## src/rtl/mips_cpu_hilo_pkg.sv

```systemverilog
// Shared op-codes, FSM state type and helpers for the HI/LO multiply/divide unit.
// The op-code values are also used by the control decoder.
package mips_cpu_hilo_pkg;

  localparam logic [4:0] OpMult  = 5'd2;
  localparam logic [4:0] OpMultu = 5'd22;
  localparam logic [4:0] OpDiv   = 5'd3;
  localparam logic [4:0] OpDivu  = 5'd23;
  localparam logic [4:0] OpMthi  = 5'd24;
  localparam logic [4:0] OpMtlo  = 5'd25;

  typedef enum logic [1:0] {
    StIdle,
    StMul,
    StDiv,
    StFix
  } state_e;

  // Unsigned magnitude: abs(0x80000000) stays 0x80000000.
  function automatic logic [31:0] abs32(input logic [31:0] v);
    return v[31] ? -v : v;
  endfunction

endpackage

```

## src/rtl/mips_cpu_divstep.sv

```systemverilog
// One restoring-division step: shift in a dividend bit, trial-subtract the divisor,
// keep the difference and emit a 1 quotient bit when it does not borrow.
module mips_cpu_divstep (
  input  logic [32:0] rem,
  input  logic        dbit,
  input  logic [31:0] divisor,
  output logic [32:0] rem_next,
  output logic        qbit
);

  logic [33:0] shifted;
  logic [33:0] diff;

  always_comb begin
    shifted  = {rem, dbit};
    diff     = shifted - {2'b00, divisor};
    qbit     = ~diff[33];
    rem_next = qbit ? diff[32:0] : shifted[32:0];
  end

endmodule

```

## src/rtl/mips_cpu_hilo_muldiv.sv

```systemverilog
// Iterative multiply/divide unit owning HI/LO; also applies MTHI/MTLO writes.
// Define MIPS_CPU_MULDIV_FAST_MUL_EN for a single-cycle multiply (divide is unchanged).
module mips_cpu_hilo_muldiv
  import mips_cpu_hilo_pkg::*;
#(
  parameter int unsigned XLEN  = 32,
  parameter int unsigned CNT_W = 6
) (
  input  logic            clk,
  input  logic            reset,
  input  logic            start,
  input  logic [4:0]      op,
  input  logic [XLEN-1:0] a,
  input  logic [XLEN-1:0] b,
  output logic            busy,
  output logic            done,
  output logic [XLEN-1:0] hi,
  output logic [XLEN-1:0] lo
);

  state_e              state_q, state_d;
  logic [CNT_W-1:0]    cnt_q, cnt_d;
  logic [2*XLEN-1:0]   acc_q, acc_d;
  logic [XLEN:0]       rem_q, rem_d;
  logic [XLEN-1:0]     opnd_q, opnd_d;
  logic [XLEN-1:0]     hi_q, hi_d;
  logic [XLEN-1:0]     lo_q, lo_d;
  logic                neg_quo_q, neg_quo_d;
  logic                neg_rem_q, neg_rem_d;
  logic                is_div_q, is_div_d;
  logic                done_q, done_d;

  logic                is_signed;
  logic [XLEN-1:0]     a_abs, b_abs;
  logic [XLEN:0]       mul_sum;
  logic [2*XLEN-1:0]   prod_fix;
  logic [XLEN:0]       rem_next;
  logic                qbit;

  // The remainder register only ever holds values below the divisor.
  mips_cpu_divstep u_divstep (
    .rem      (rem_q),
    .dbit     (acc_q[XLEN-1]),
    .divisor  (opnd_q),
    .rem_next (rem_next),
    .qbit     (qbit)
  );

  always_comb begin
    is_signed = (op == OpMult) || (op == OpDiv);
    a_abs     = is_signed ? abs32(a) : a;
    b_abs     = is_signed ? abs32(b) : b;
    // acc holds {partial product, remaining multiplier bits}.
    mul_sum   = {1'b0, acc_q[2*XLEN-1:XLEN]} + (acc_q[0] ? {1'b0, opnd_q} : '0);
    prod_fix  = neg_quo_q ? -acc_q : acc_q;
  end

  always_comb begin
    state_d   = state_q;
    cnt_d     = cnt_q;
    acc_d     = acc_q;
    rem_d     = rem_q;
    opnd_d    = opnd_q;
    hi_d      = hi_q;
    lo_d      = lo_q;
    neg_quo_d = neg_quo_q;
    neg_rem_d = neg_rem_q;
    is_div_d  = is_div_q;
    done_d    = 1'b0;

    unique case (state_q)
      StIdle: begin
        if (start) begin
          case (op)
            OpMult, OpMultu: begin
              neg_quo_d = is_signed & (a[XLEN-1] ^ b[XLEN-1]);
              neg_rem_d = is_signed & a[XLEN-1];
              is_div_d  = 1'b0;
              cnt_d     = '0;
              opnd_d    = a_abs;
`ifdef MIPS_CPU_MULDIV_FAST_MUL_EN
              acc_d     = {{XLEN{1'b0}}, a_abs} * {{XLEN{1'b0}}, b_abs};
              state_d   = StFix;
`else
              acc_d     = {{XLEN{1'b0}}, b_abs};
              state_d   = StMul;
`endif
            end
            OpDiv, OpDivu: begin
              neg_quo_d = is_signed & (a[XLEN-1] ^ b[XLEN-1]);
              neg_rem_d = is_signed & a[XLEN-1];
              is_div_d  = 1'b1;
              cnt_d     = '0;
              opnd_d    = b_abs;
              acc_d     = {{XLEN{1'b0}}, a_abs};
              rem_d     = '0;
              state_d   = StDiv;
            end
            OpMthi:  hi_d = a;
            OpMtlo:  lo_d = a;
            default: ;
          endcase
        end
      end
      StMul: begin
        acc_d = {mul_sum, acc_q[XLEN-1:1]};
        cnt_d = cnt_q + CNT_W'(1);
        if (cnt_q == CNT_W'(XLEN - 1)) state_d = StFix;
      end
      StDiv: begin
        // Low half shifts dividend bits out the top and quotient bits in the bottom.
        acc_d = {acc_q[2*XLEN-1:XLEN], acc_q[XLEN-2:0], qbit};
        rem_d = rem_next;
        cnt_d = cnt_q + CNT_W'(1);
        if (cnt_q == CNT_W'(XLEN - 1)) state_d = StFix;
      end
      StFix: begin
        if (is_div_q) begin
          lo_d = neg_quo_q ? -acc_q[XLEN-1:0] : acc_q[XLEN-1:0];
          hi_d = neg_rem_q ? -rem_q[XLEN-1:0] : rem_q[XLEN-1:0];
        end else begin
          hi_d = prod_fix[2*XLEN-1:XLEN];
          lo_d = prod_fix[XLEN-1:0];
        end
        done_d  = 1'b1;
        state_d = StIdle;
      end
      default: state_d = StIdle;
    endcase
  end

  always_ff @(posedge clk) begin
    if (reset) begin
      state_q   <= StIdle;
      cnt_q     <= '0;
      acc_q     <= '0;
      rem_q     <= '0;
      opnd_q    <= '0;
      hi_q      <= '0;
      lo_q      <= '0;
      neg_quo_q <= 1'b0;
      neg_rem_q <= 1'b0;
      is_div_q  <= 1'b0;
      done_q    <= 1'b0;
    end else begin
      state_q   <= state_d;
      cnt_q     <= cnt_d;
      acc_q     <= acc_d;
      rem_q     <= rem_d;
      opnd_q    <= opnd_d;
      hi_q      <= hi_d;
      lo_q      <= lo_d;
      neg_quo_q <= neg_quo_d;
      neg_rem_q <= neg_rem_d;
      is_div_q  <= is_div_d;
      done_q    <= done_d;
    end
  end

  assign busy = (state_q != StIdle);
  assign done = done_q;
  assign hi   = hi_q;
  assign lo   = lo_q;

endmodule

```

## config.mk

```make
export PLATFORM = asap7
export DESIGN_NAME = mips_cpu_hilo_muldiv
export DESIGN_NICKNAME = d
export VERILOG_FILES = /design/src/rtl/mips_cpu_hilo_pkg.sv /design/src/rtl/mips_cpu_divstep.sv /design/src/rtl/mips_cpu_hilo_muldiv.sv
export SDC_FILE = /design/constraint.sdc
export NUM_CORES = 1
export LEC_CHECK = 0
export ABC_CLOCK_PERIOD_IN_PS = 820
export BUFFER_PORTS_ARGS = -buffer_cell BUFx2_ASAP7_75t_R
export CAP_MARGIN = 40
export CORE_MARGIN = 1.5
export CORE_UTILIZATION = 40
export CORNER = TC
export CTS_BUF_LIST = BUFx8_ASAP7_75t_R
export CTS_CLUSTER_DIAMETER = 40
export CTS_CLUSTER_SIZE = 12
export DETAILED_ROUTE_END_ITERATION = 8
export PLACE_DENSITY_LB_ADDON = 0.08
export SKIP_CTS_REPAIR_TIMING = 1
export SYNTH_ARGS = -nofsm -noshare
export SYNTH_HDL_FRONTEND = slang
export SYNTH_SLANG_ARGS = --single-unit
export TNS_END_PERCENT = 1
```

## constraint.sdc

```tcl
# times in ps, capacitances in fF
create_clock -name clk -period 820 [get_ports clk]
set_input_delay 82 -clock clk [delete_from_list [all_inputs] [get_ports clk]]
set_output_delay 82 -clock clk [all_outputs]
set_load 5 [all_outputs]
```

==> results of run 1 <==
## cell type report
type / count / area (um2) / area share
Clock inverter: 10 / 0.569 / 0.00194
Inverter: 157 / 6.88 / 0.0235
Multi-Input combinational cell: 1807 / 201 / 0.688
Sequential cell: 205 / 59.8 / 0.204
Tap cell: 246 / 7.17 / 0.0245
Clock buffer: 21 / 3.67 / 0.0126
Timing Repair Buffer: 160 / 13.2 / 0.0450
## per-layer routing
layer / vias to the layer above / part of all wire / global-route usage
M1: 8407 / - / -
M2: 13104 / 0.42 / 0.312
M3: 1585 / 0.45 / 0.236
M4: 159 / 0.099 / 0.0332
M5: 0 / 0.024 / 0.0166
M6: 0 / 0 / 0
M7: - / 0 / 0
## registers in the layout, indices dropped and copies added, names as in the netlist
| name | count |
|---|---|
| done | 1 |
| cnt_q | 6 |
| is_div_q | 1 |
| neg_quo_q | 1 |
| hi | 32 |
| neg_rem_q | 1 |
| acc_q | 64 |
| rem_q | 33 |
| state_q | 2 |
| lo | 32 |
| opnd_q | 32 |
## worst reg2reg max path, stage delays in order (launching register included)
cell	delay, ps
DFFHQNx2	106
OR3x1	47
INVx1	18
FAx1	40
AND2x2	33
OR4x1	41
NAND3x1	27
AO21x1	32
AND4x1	36
OA211x2	36
AO221x1	47
AO221x1	38
XNOR2x2	37
OAI22x1	14
## power by group through the flow
stage / logic [mW] / clock network (mW) / registers, mW
after floorplan: 0.209 / 0 / 0.326
after global placement: 0.238 / 0 / 0.337
after detailed placement: 0.239 / 0 / 0.337
after CTS: 0.240 / 0.204 / 0.326
after global routing: 0.251 / 0.214 / 0.327
final: 0.243 / 0.202 / 0.327
## path summary, 6_finish.rpt
check | startpoint | end | cells past startpoint
min reg2reg | lo[25] | lo[25] | 1
max | acc_q[0] | acc_q[61] | 13
max reg2reg | acc_q[0] | acc_q[61] | 13
min | a[2] | hi[2] | 3
## kinds of logic after synthesis
logic type                 synth area share
DFF                                   0.211
xor gates and xnor gates              0.140
adders and majority gates            0.0199
AOI/OAI and AO/OA                     0.308
buffers and inverters                0.0794
and+or+nand+nor                       0.241
## cells in the final DEF, fill, tap and decap left out, types with 43 or more instances in the layout
master    Yosys  routed
NOR2x1      122     122
BUFx2       215     136
AND3x1      112     112
AND2x2      178     178
NAND2x1      76      76
OA211x2      88      88
AND4x1       43      43
AO32x1       52      52
XNOR2x2     202     202
OR3x1       103     103
AO21x1      272     272
DFFHQNx1    205     203
OA21x2      104     104
INVx1       157     164
OAI21x1      57      57
XOR2x2       45      45
OR2x2        65      65
==> impl_metrics.csv, run 1 <==
group,metric,value,unit
yosys,synthDominantCellAreaShare,0.211,
pwr,power_leakage,307,nW
cts,clock_latency,86,ps
min_path,hold_path.class,"primary input to register",
final_layout,stdcell_count,2606,
sta,drv_slew,0,
setup_path,crit_family,"simple AND/OR/NAND/NOR gates",
setup_path,path_class,"register to register",
grt,grt_overflow_total,0,
detailed_routing,m2_length,3970,um
grt,grt_pass1_vias,19655,
setup_path,r2r_slack,250,ps
final_layout,area_delta_synth_final,3.16,%
place,port_buffers,137,
yosys,synthFlopType,"DFFHQNx1",
sta,fin_setup_tns,0,ps
cts,cts.sinks,205,
sta,hold_viol,0,
pwr,ir_worst_vdd,1.48,mV
detailed_routing,drtPass1Iterations,4,
sta,relSlewSlack,0.209,
sta,tightest_slew,253,ps
detailed_routing,wl_per_cell,3.59,um
place,routabilityCongestion,0.607,
die,core,704,um2
sta,max_freq,1750,MHz
detailed_routing,wl_m3,4240,um
setup_path,critPathLaunchType,"register",
setup_path,cpMostUsedCell,"AO221x1",
grt,track_usage,0.123,
place,dp_hpwl,7230,um
place,pre_cts_ws,259,ps
detailed_routing,ant_nets,0,
setup_path,crit_buf_inv,1,
detailed_routing,drc,0,
yosys,yosys-top-cells-count,"AO21x1 (272), BUFx2 (215), DFFHQNx1 (205)",
final_layout,layout-drive-gt1-share,0.404,
yosys,async_flop_share,0,
yosys,synth_most_common_cell,"AO21x1",
die,fp.dieW,29.6,um
detailed_routing,wl_m4,930,um
die,rows,98,
pwr,cellPowerDensity,2640,mW/mm2
sta,finalSetupViolCount,0,
job,cap_violations,0,
setup_path,cp-end-kind,"register",
yosys,yosys_warnings,1,
detailed_routing,vias_per_cell,8.92,
cts,numCtsBuffers,21,
cts,cts_tree,"done",
cts,clockRootBuffer,"BUFx8",
yosys,yosysTopAreaCell,"DFFHQNx1",
yosys,yosysSeqAreaShare,0.211,
die,initial_core_util,0.403,
pwr,pwr-share-clk,0.262,
pwr,comb_power_share,0.315,
detailed_routing,vias,23255,
sta,finalClockSkew,6.98,ps
outcome,status,"completed",
cts,clockBufferDepth,3,
detailed_routing,drt_iter0_markers,576,
setup_path,arrival,635,ps
setup_path,path_max_fanout,24,
setup_path,path_cells,"OR3x1 > INVx1 > FAx1 > AND2x2 > OR4x1 > NAND3x1 > AO21x1 > AND4x1 > OA211x2 > AO221x1 > AO221x1 > XNOR2x2 > OAI22x1",
yosys,syn-num-nets,2458,
place,place_inst,2574,
yosys,ys_ff_latch,205,
pwr,seq_power_share,0.423,
pwr,power_switching,0.263,mW
final_layout,nFillCells,3611,
yosys,synth.cell_area,284,um2
die,die-area,878,um2
sta,postLayoutSetupSlackWorst,250,ps
cts,clk_pin_slew,18,ps
pwr,switching_share,0.341,
yosys,ys_top_cells_by_area,"DFFHQNx1 (21%), XNOR2x2 (11%), AO21x1 (8.4%)",
die,io_pins,138,
setup_path,cp_slowest_cell,"DFFHQNx2",
sta,fin_crit_sh,0.695,
final_layout,finalInstanceArea,293,um2
die,die_h,29.6,um
place,dpl_cell_area,288,um2
yosys,synth_cells,2384,
sta,whs,45.1,ps
yosys,yosysUniqueCellTypes,39,
detailed_routing,totalWireLength,9360,um
final_layout,antenna_cells,0,
final_layout,nets,2426,
sta,finalCriticalPeriod,570,ps
final_layout,final_core_utilization,0.416,
sta,rsz0062_at_grt,"false",
yosys,avgSynthCellArea,0.119,um2
cts,cts-htree-levels,1,
pwr,p_int,0.509,mW
setup_path,required,885,ps
pwr,finalPower,0.772,mW
grt,grt_max_degree,72,
setup_path,cpPeakStageDelay,106,ps
grt,grt_pass1_wl,13000,um
Power figures use the tool's default switching activity.
==> run 2, diff against run 1 <==
--- a/config.mk
+++ b/config.mk
@@ -5,7 +5,7 @@
 export SDC_FILE = /design/constraint.sdc
 export NUM_CORES = 1
 export LEC_CHECK = 0
-export ABC_CLOCK_PERIOD_IN_PS = 820
+export ABC_CLOCK_PERIOD_IN_PS = 600
 export BUFFER_PORTS_ARGS = -buffer_cell BUFx2_ASAP7_75t_R
 export CAP_MARGIN = 40
 export CORE_MARGIN = 1.5
==> constraint.sdc (replaced) <==
# times in ps, capacitances in fF
create_clock -name clk -period 600 [get_ports clk]
set_input_delay 60 -clock clk [delete_from_list [all_inputs] [get_ports clk]]
set_output_delay 60 -clock clk [all_outputs]
set_load 5 [all_outputs]
==> run 2 against run 1 <==
Net effect:
- critical path depth is the same
- routed wire length is 2.6% higher
- non-clock buffer count rose by 26
- die area unchanged
- sequential power up 35%
- total power up 38%
- global-route usage is 0.36 points higher
- combinational power rose by 39%
- clock-buffer cell count is the same
- utilization up 0.24 points
- highest routed layer is now M7
==> impl_metrics.csv, run 2 (synthesis results as in run 1) <==
group,metric,value,unit
outcome,status,"completed",
cts,clk_pin_slew,21,ps
setup_path,r2r_slack,70,ps
final_layout,mostFrequentLayoutCells,"AO21x1 (272), DFFHQNx1 (203), XNOR2x2 (202)",
final_layout,register_area,59.8,um2
grt,grt_pass1_vias,19942,
pwr,ir_worst_vdd,1.83,mV
pwr,finalPower,1.07,mW
final_layout,largest_reg_flops,64,
cts,numCtsBuffers,21,
setup_path,r2r_cells,13,
setup_path,cp-end-kind,"register",
die,die-area,878,um2
detailed_routing,drc,0,
setup_path,required,669,ps
sta,hold_viol,0,
min_path,min_from,"reset",
min_path,holdPathEnd,"rem_q[32]",
sta,finalSetupViolCount,0,
setup_path,critPathLaunchType,"register",
cts,clock_latency,88,ps
final_layout,area_delta_synth_final,3.76,%
cts,cts_tree,"done",
die,fp.dieW,29.6,um
final_layout,nFillCells,3702,
final_layout,finalInstanceArea,294,um2
pwr,pwr-share-clk,0.269,
place,routabilityCongestion,0.608,
sta,fin_crit_sh,0.884,
pwr,p_int,0.697,mW
detailed_routing,vias_per_cell,9.06,
grt,grt_max_degree,98,
sta,fin_setup_tns,0,ps
pwr,comb_power_share,0.316,
final_layout,antenna_cells,0,
detailed_routing,drtPass1Iterations,4,
detailed_routing,ant_nets,0,
min_path,hold_path.class,"primary input to register",
setup_path,path_class,"register to register",
pwr,power_switching,0.369,mW
cts,cts.sinks,205,
job,cap_violations,0,
setup_path,path_max_fanout,7,
die,core,704,um2
sta,max_freq,1890,MHz
place,dpl_cell_area,290,um2
grt,grt_overflow_total,0,
cts,clockRootBuffer,"BUFx8",
final_layout,final_core_utilization,0.418,
place,dp_hpwl,7440,um
final_layout,top_regs,"acc_q: 64 flops, rem_q: 33 flops",
cts,clockBufferDepth,3,
detailed_routing,drt_iter0_markers,526,
detailed_routing,wl_per_cell,3.64,um
cts,cts-htree-levels,1,
grt,track_usage,0.126,
grt,grt_pass1_wl,13400,um
pwr,power_leakage,310,nW
final_layout,regMostFlops,"acc_q",
die,initial_core_util,0.403,
final_layout,layout_commonest_cell,"AO21x1",
sta,rsz0062_at_grt,"false",
min_path,hold_depth,2,
final_layout,layout-drive-gt1-share,0.409,
sta,finalClockSkew,7.04,ps
setup_path,timing.rr.end,"acc_q[61]",
detailed_routing,totalWireLength,9610,um
final_layout,multi_input_area,201,um2
place,port_buffers,137,
detailed_routing,vias,23900,
setup_path,reg2reg_from,"opnd_q[0]",
sta,drv_slew,0,
setup_path,arrival,599,ps
pwr,seq_power_share,0.415,
sta,tightest_slew,224,ps
pwr,cellPowerDensity,3620,mW/mm2
sta,relSlewSlack,0.299,
final_layout,nets,2452,
die,die_h,29.6,um
sta,finalCriticalPeriod,530,ps
die,io_pins,138,
die,rows,98,
pwr,switching_share,0.346,
run 2: cell types whose count changed in the layout (fill, tap and decap cells not counted):
cell	change
BUFx3	+28
INVx1	+7
BUFx24	-2
BUFx16f	-1
BUFx6f	+1
run 2: power groups by stage:
stage | logic [mW] | clock network, mW | registers, mW
global placement | 0.332 | 0 | 0.458
global route | 0.348 | 0.303 | 0.443
CTS | 0.334 | 0.288 | 0.442
finish | 0.338 | 0.287 | 0.443
detailed placement | 0.334 | 0 | 0.458
floorplan | 0.286 | 0 | 0.445
run 2: worst max-delay path: stages (launching register included):
cell and delay (ps):
DFFHQNx1 74, OR3x1 37, INVx1 18, FAx1 41, AND2x2 34, OR4x1 40
NAND3x1 26, AO21x1 31, AND4x1 39, OA211x2 39, AO221x1 45, AO221x1 36
XNOR2x2 36, OAI22x1 14
run 2: routing by layer:
metal / routed length (um) / up-vias / GRT usage / part of all wire
M6: 2 / 2 / 0 / 0.00021
M7: 7 / - / 0.000833 / 0.00073
M1: - / 8465 / - / -
M5: 269 / 8 / 0.0216 / 0.028
M3: 4370 / 1685 / 0.243 / 0.45
M4: 947 / 184 / 0.0342 / 0.099
M2: 4010 / 13556 / 0.316 / 0.42
run 2: worst max-delay path by stage:
stage | start | to | slack (ps) | cells past startpoint
4_1_cts | acc_q[0] | acc_q[61] | 73 | 13
6_report | opnd_q[0] | acc_q[61] | 70 | 13
3_5_place_dp | acc_q[0] | acc_q[55] | 76 | 13
2_1_floorplan | acc_q[0] | acc_q[61] | 2 | 17
3_3_place_gp | acc_q[0] | acc_q[61] | 77 | 13
5_1_grt | opnd_q[0] | acc_q[61] | 60 | 13
run 2: layout make-up:
class | count | area share
flip-flops and latches | 205 | 0.203
well taps | 246 | 0.0244
multi-input cells | 1807 | 0.684
clock inverters | 17 | 0.00297
clock buffers | 21 | 0.0125
inverters | 157 | 0.0234
repair buffers | 186 | 0.0495
run 2: per-stage QoR:
stage | hold slack, ps | setup WS, ps | instances
final | 12.6 | 69.8 | 2639
after global routing | 8.55 | 59.7 | 2639
after CTS | 5.26 | 72.8 | 2639
after detailed placement | 58.5 | 75.7 | 2601
after global placement | 58.9 | 77.1 | 2600
after floorplan | 56.4 | 1.62 | 2384
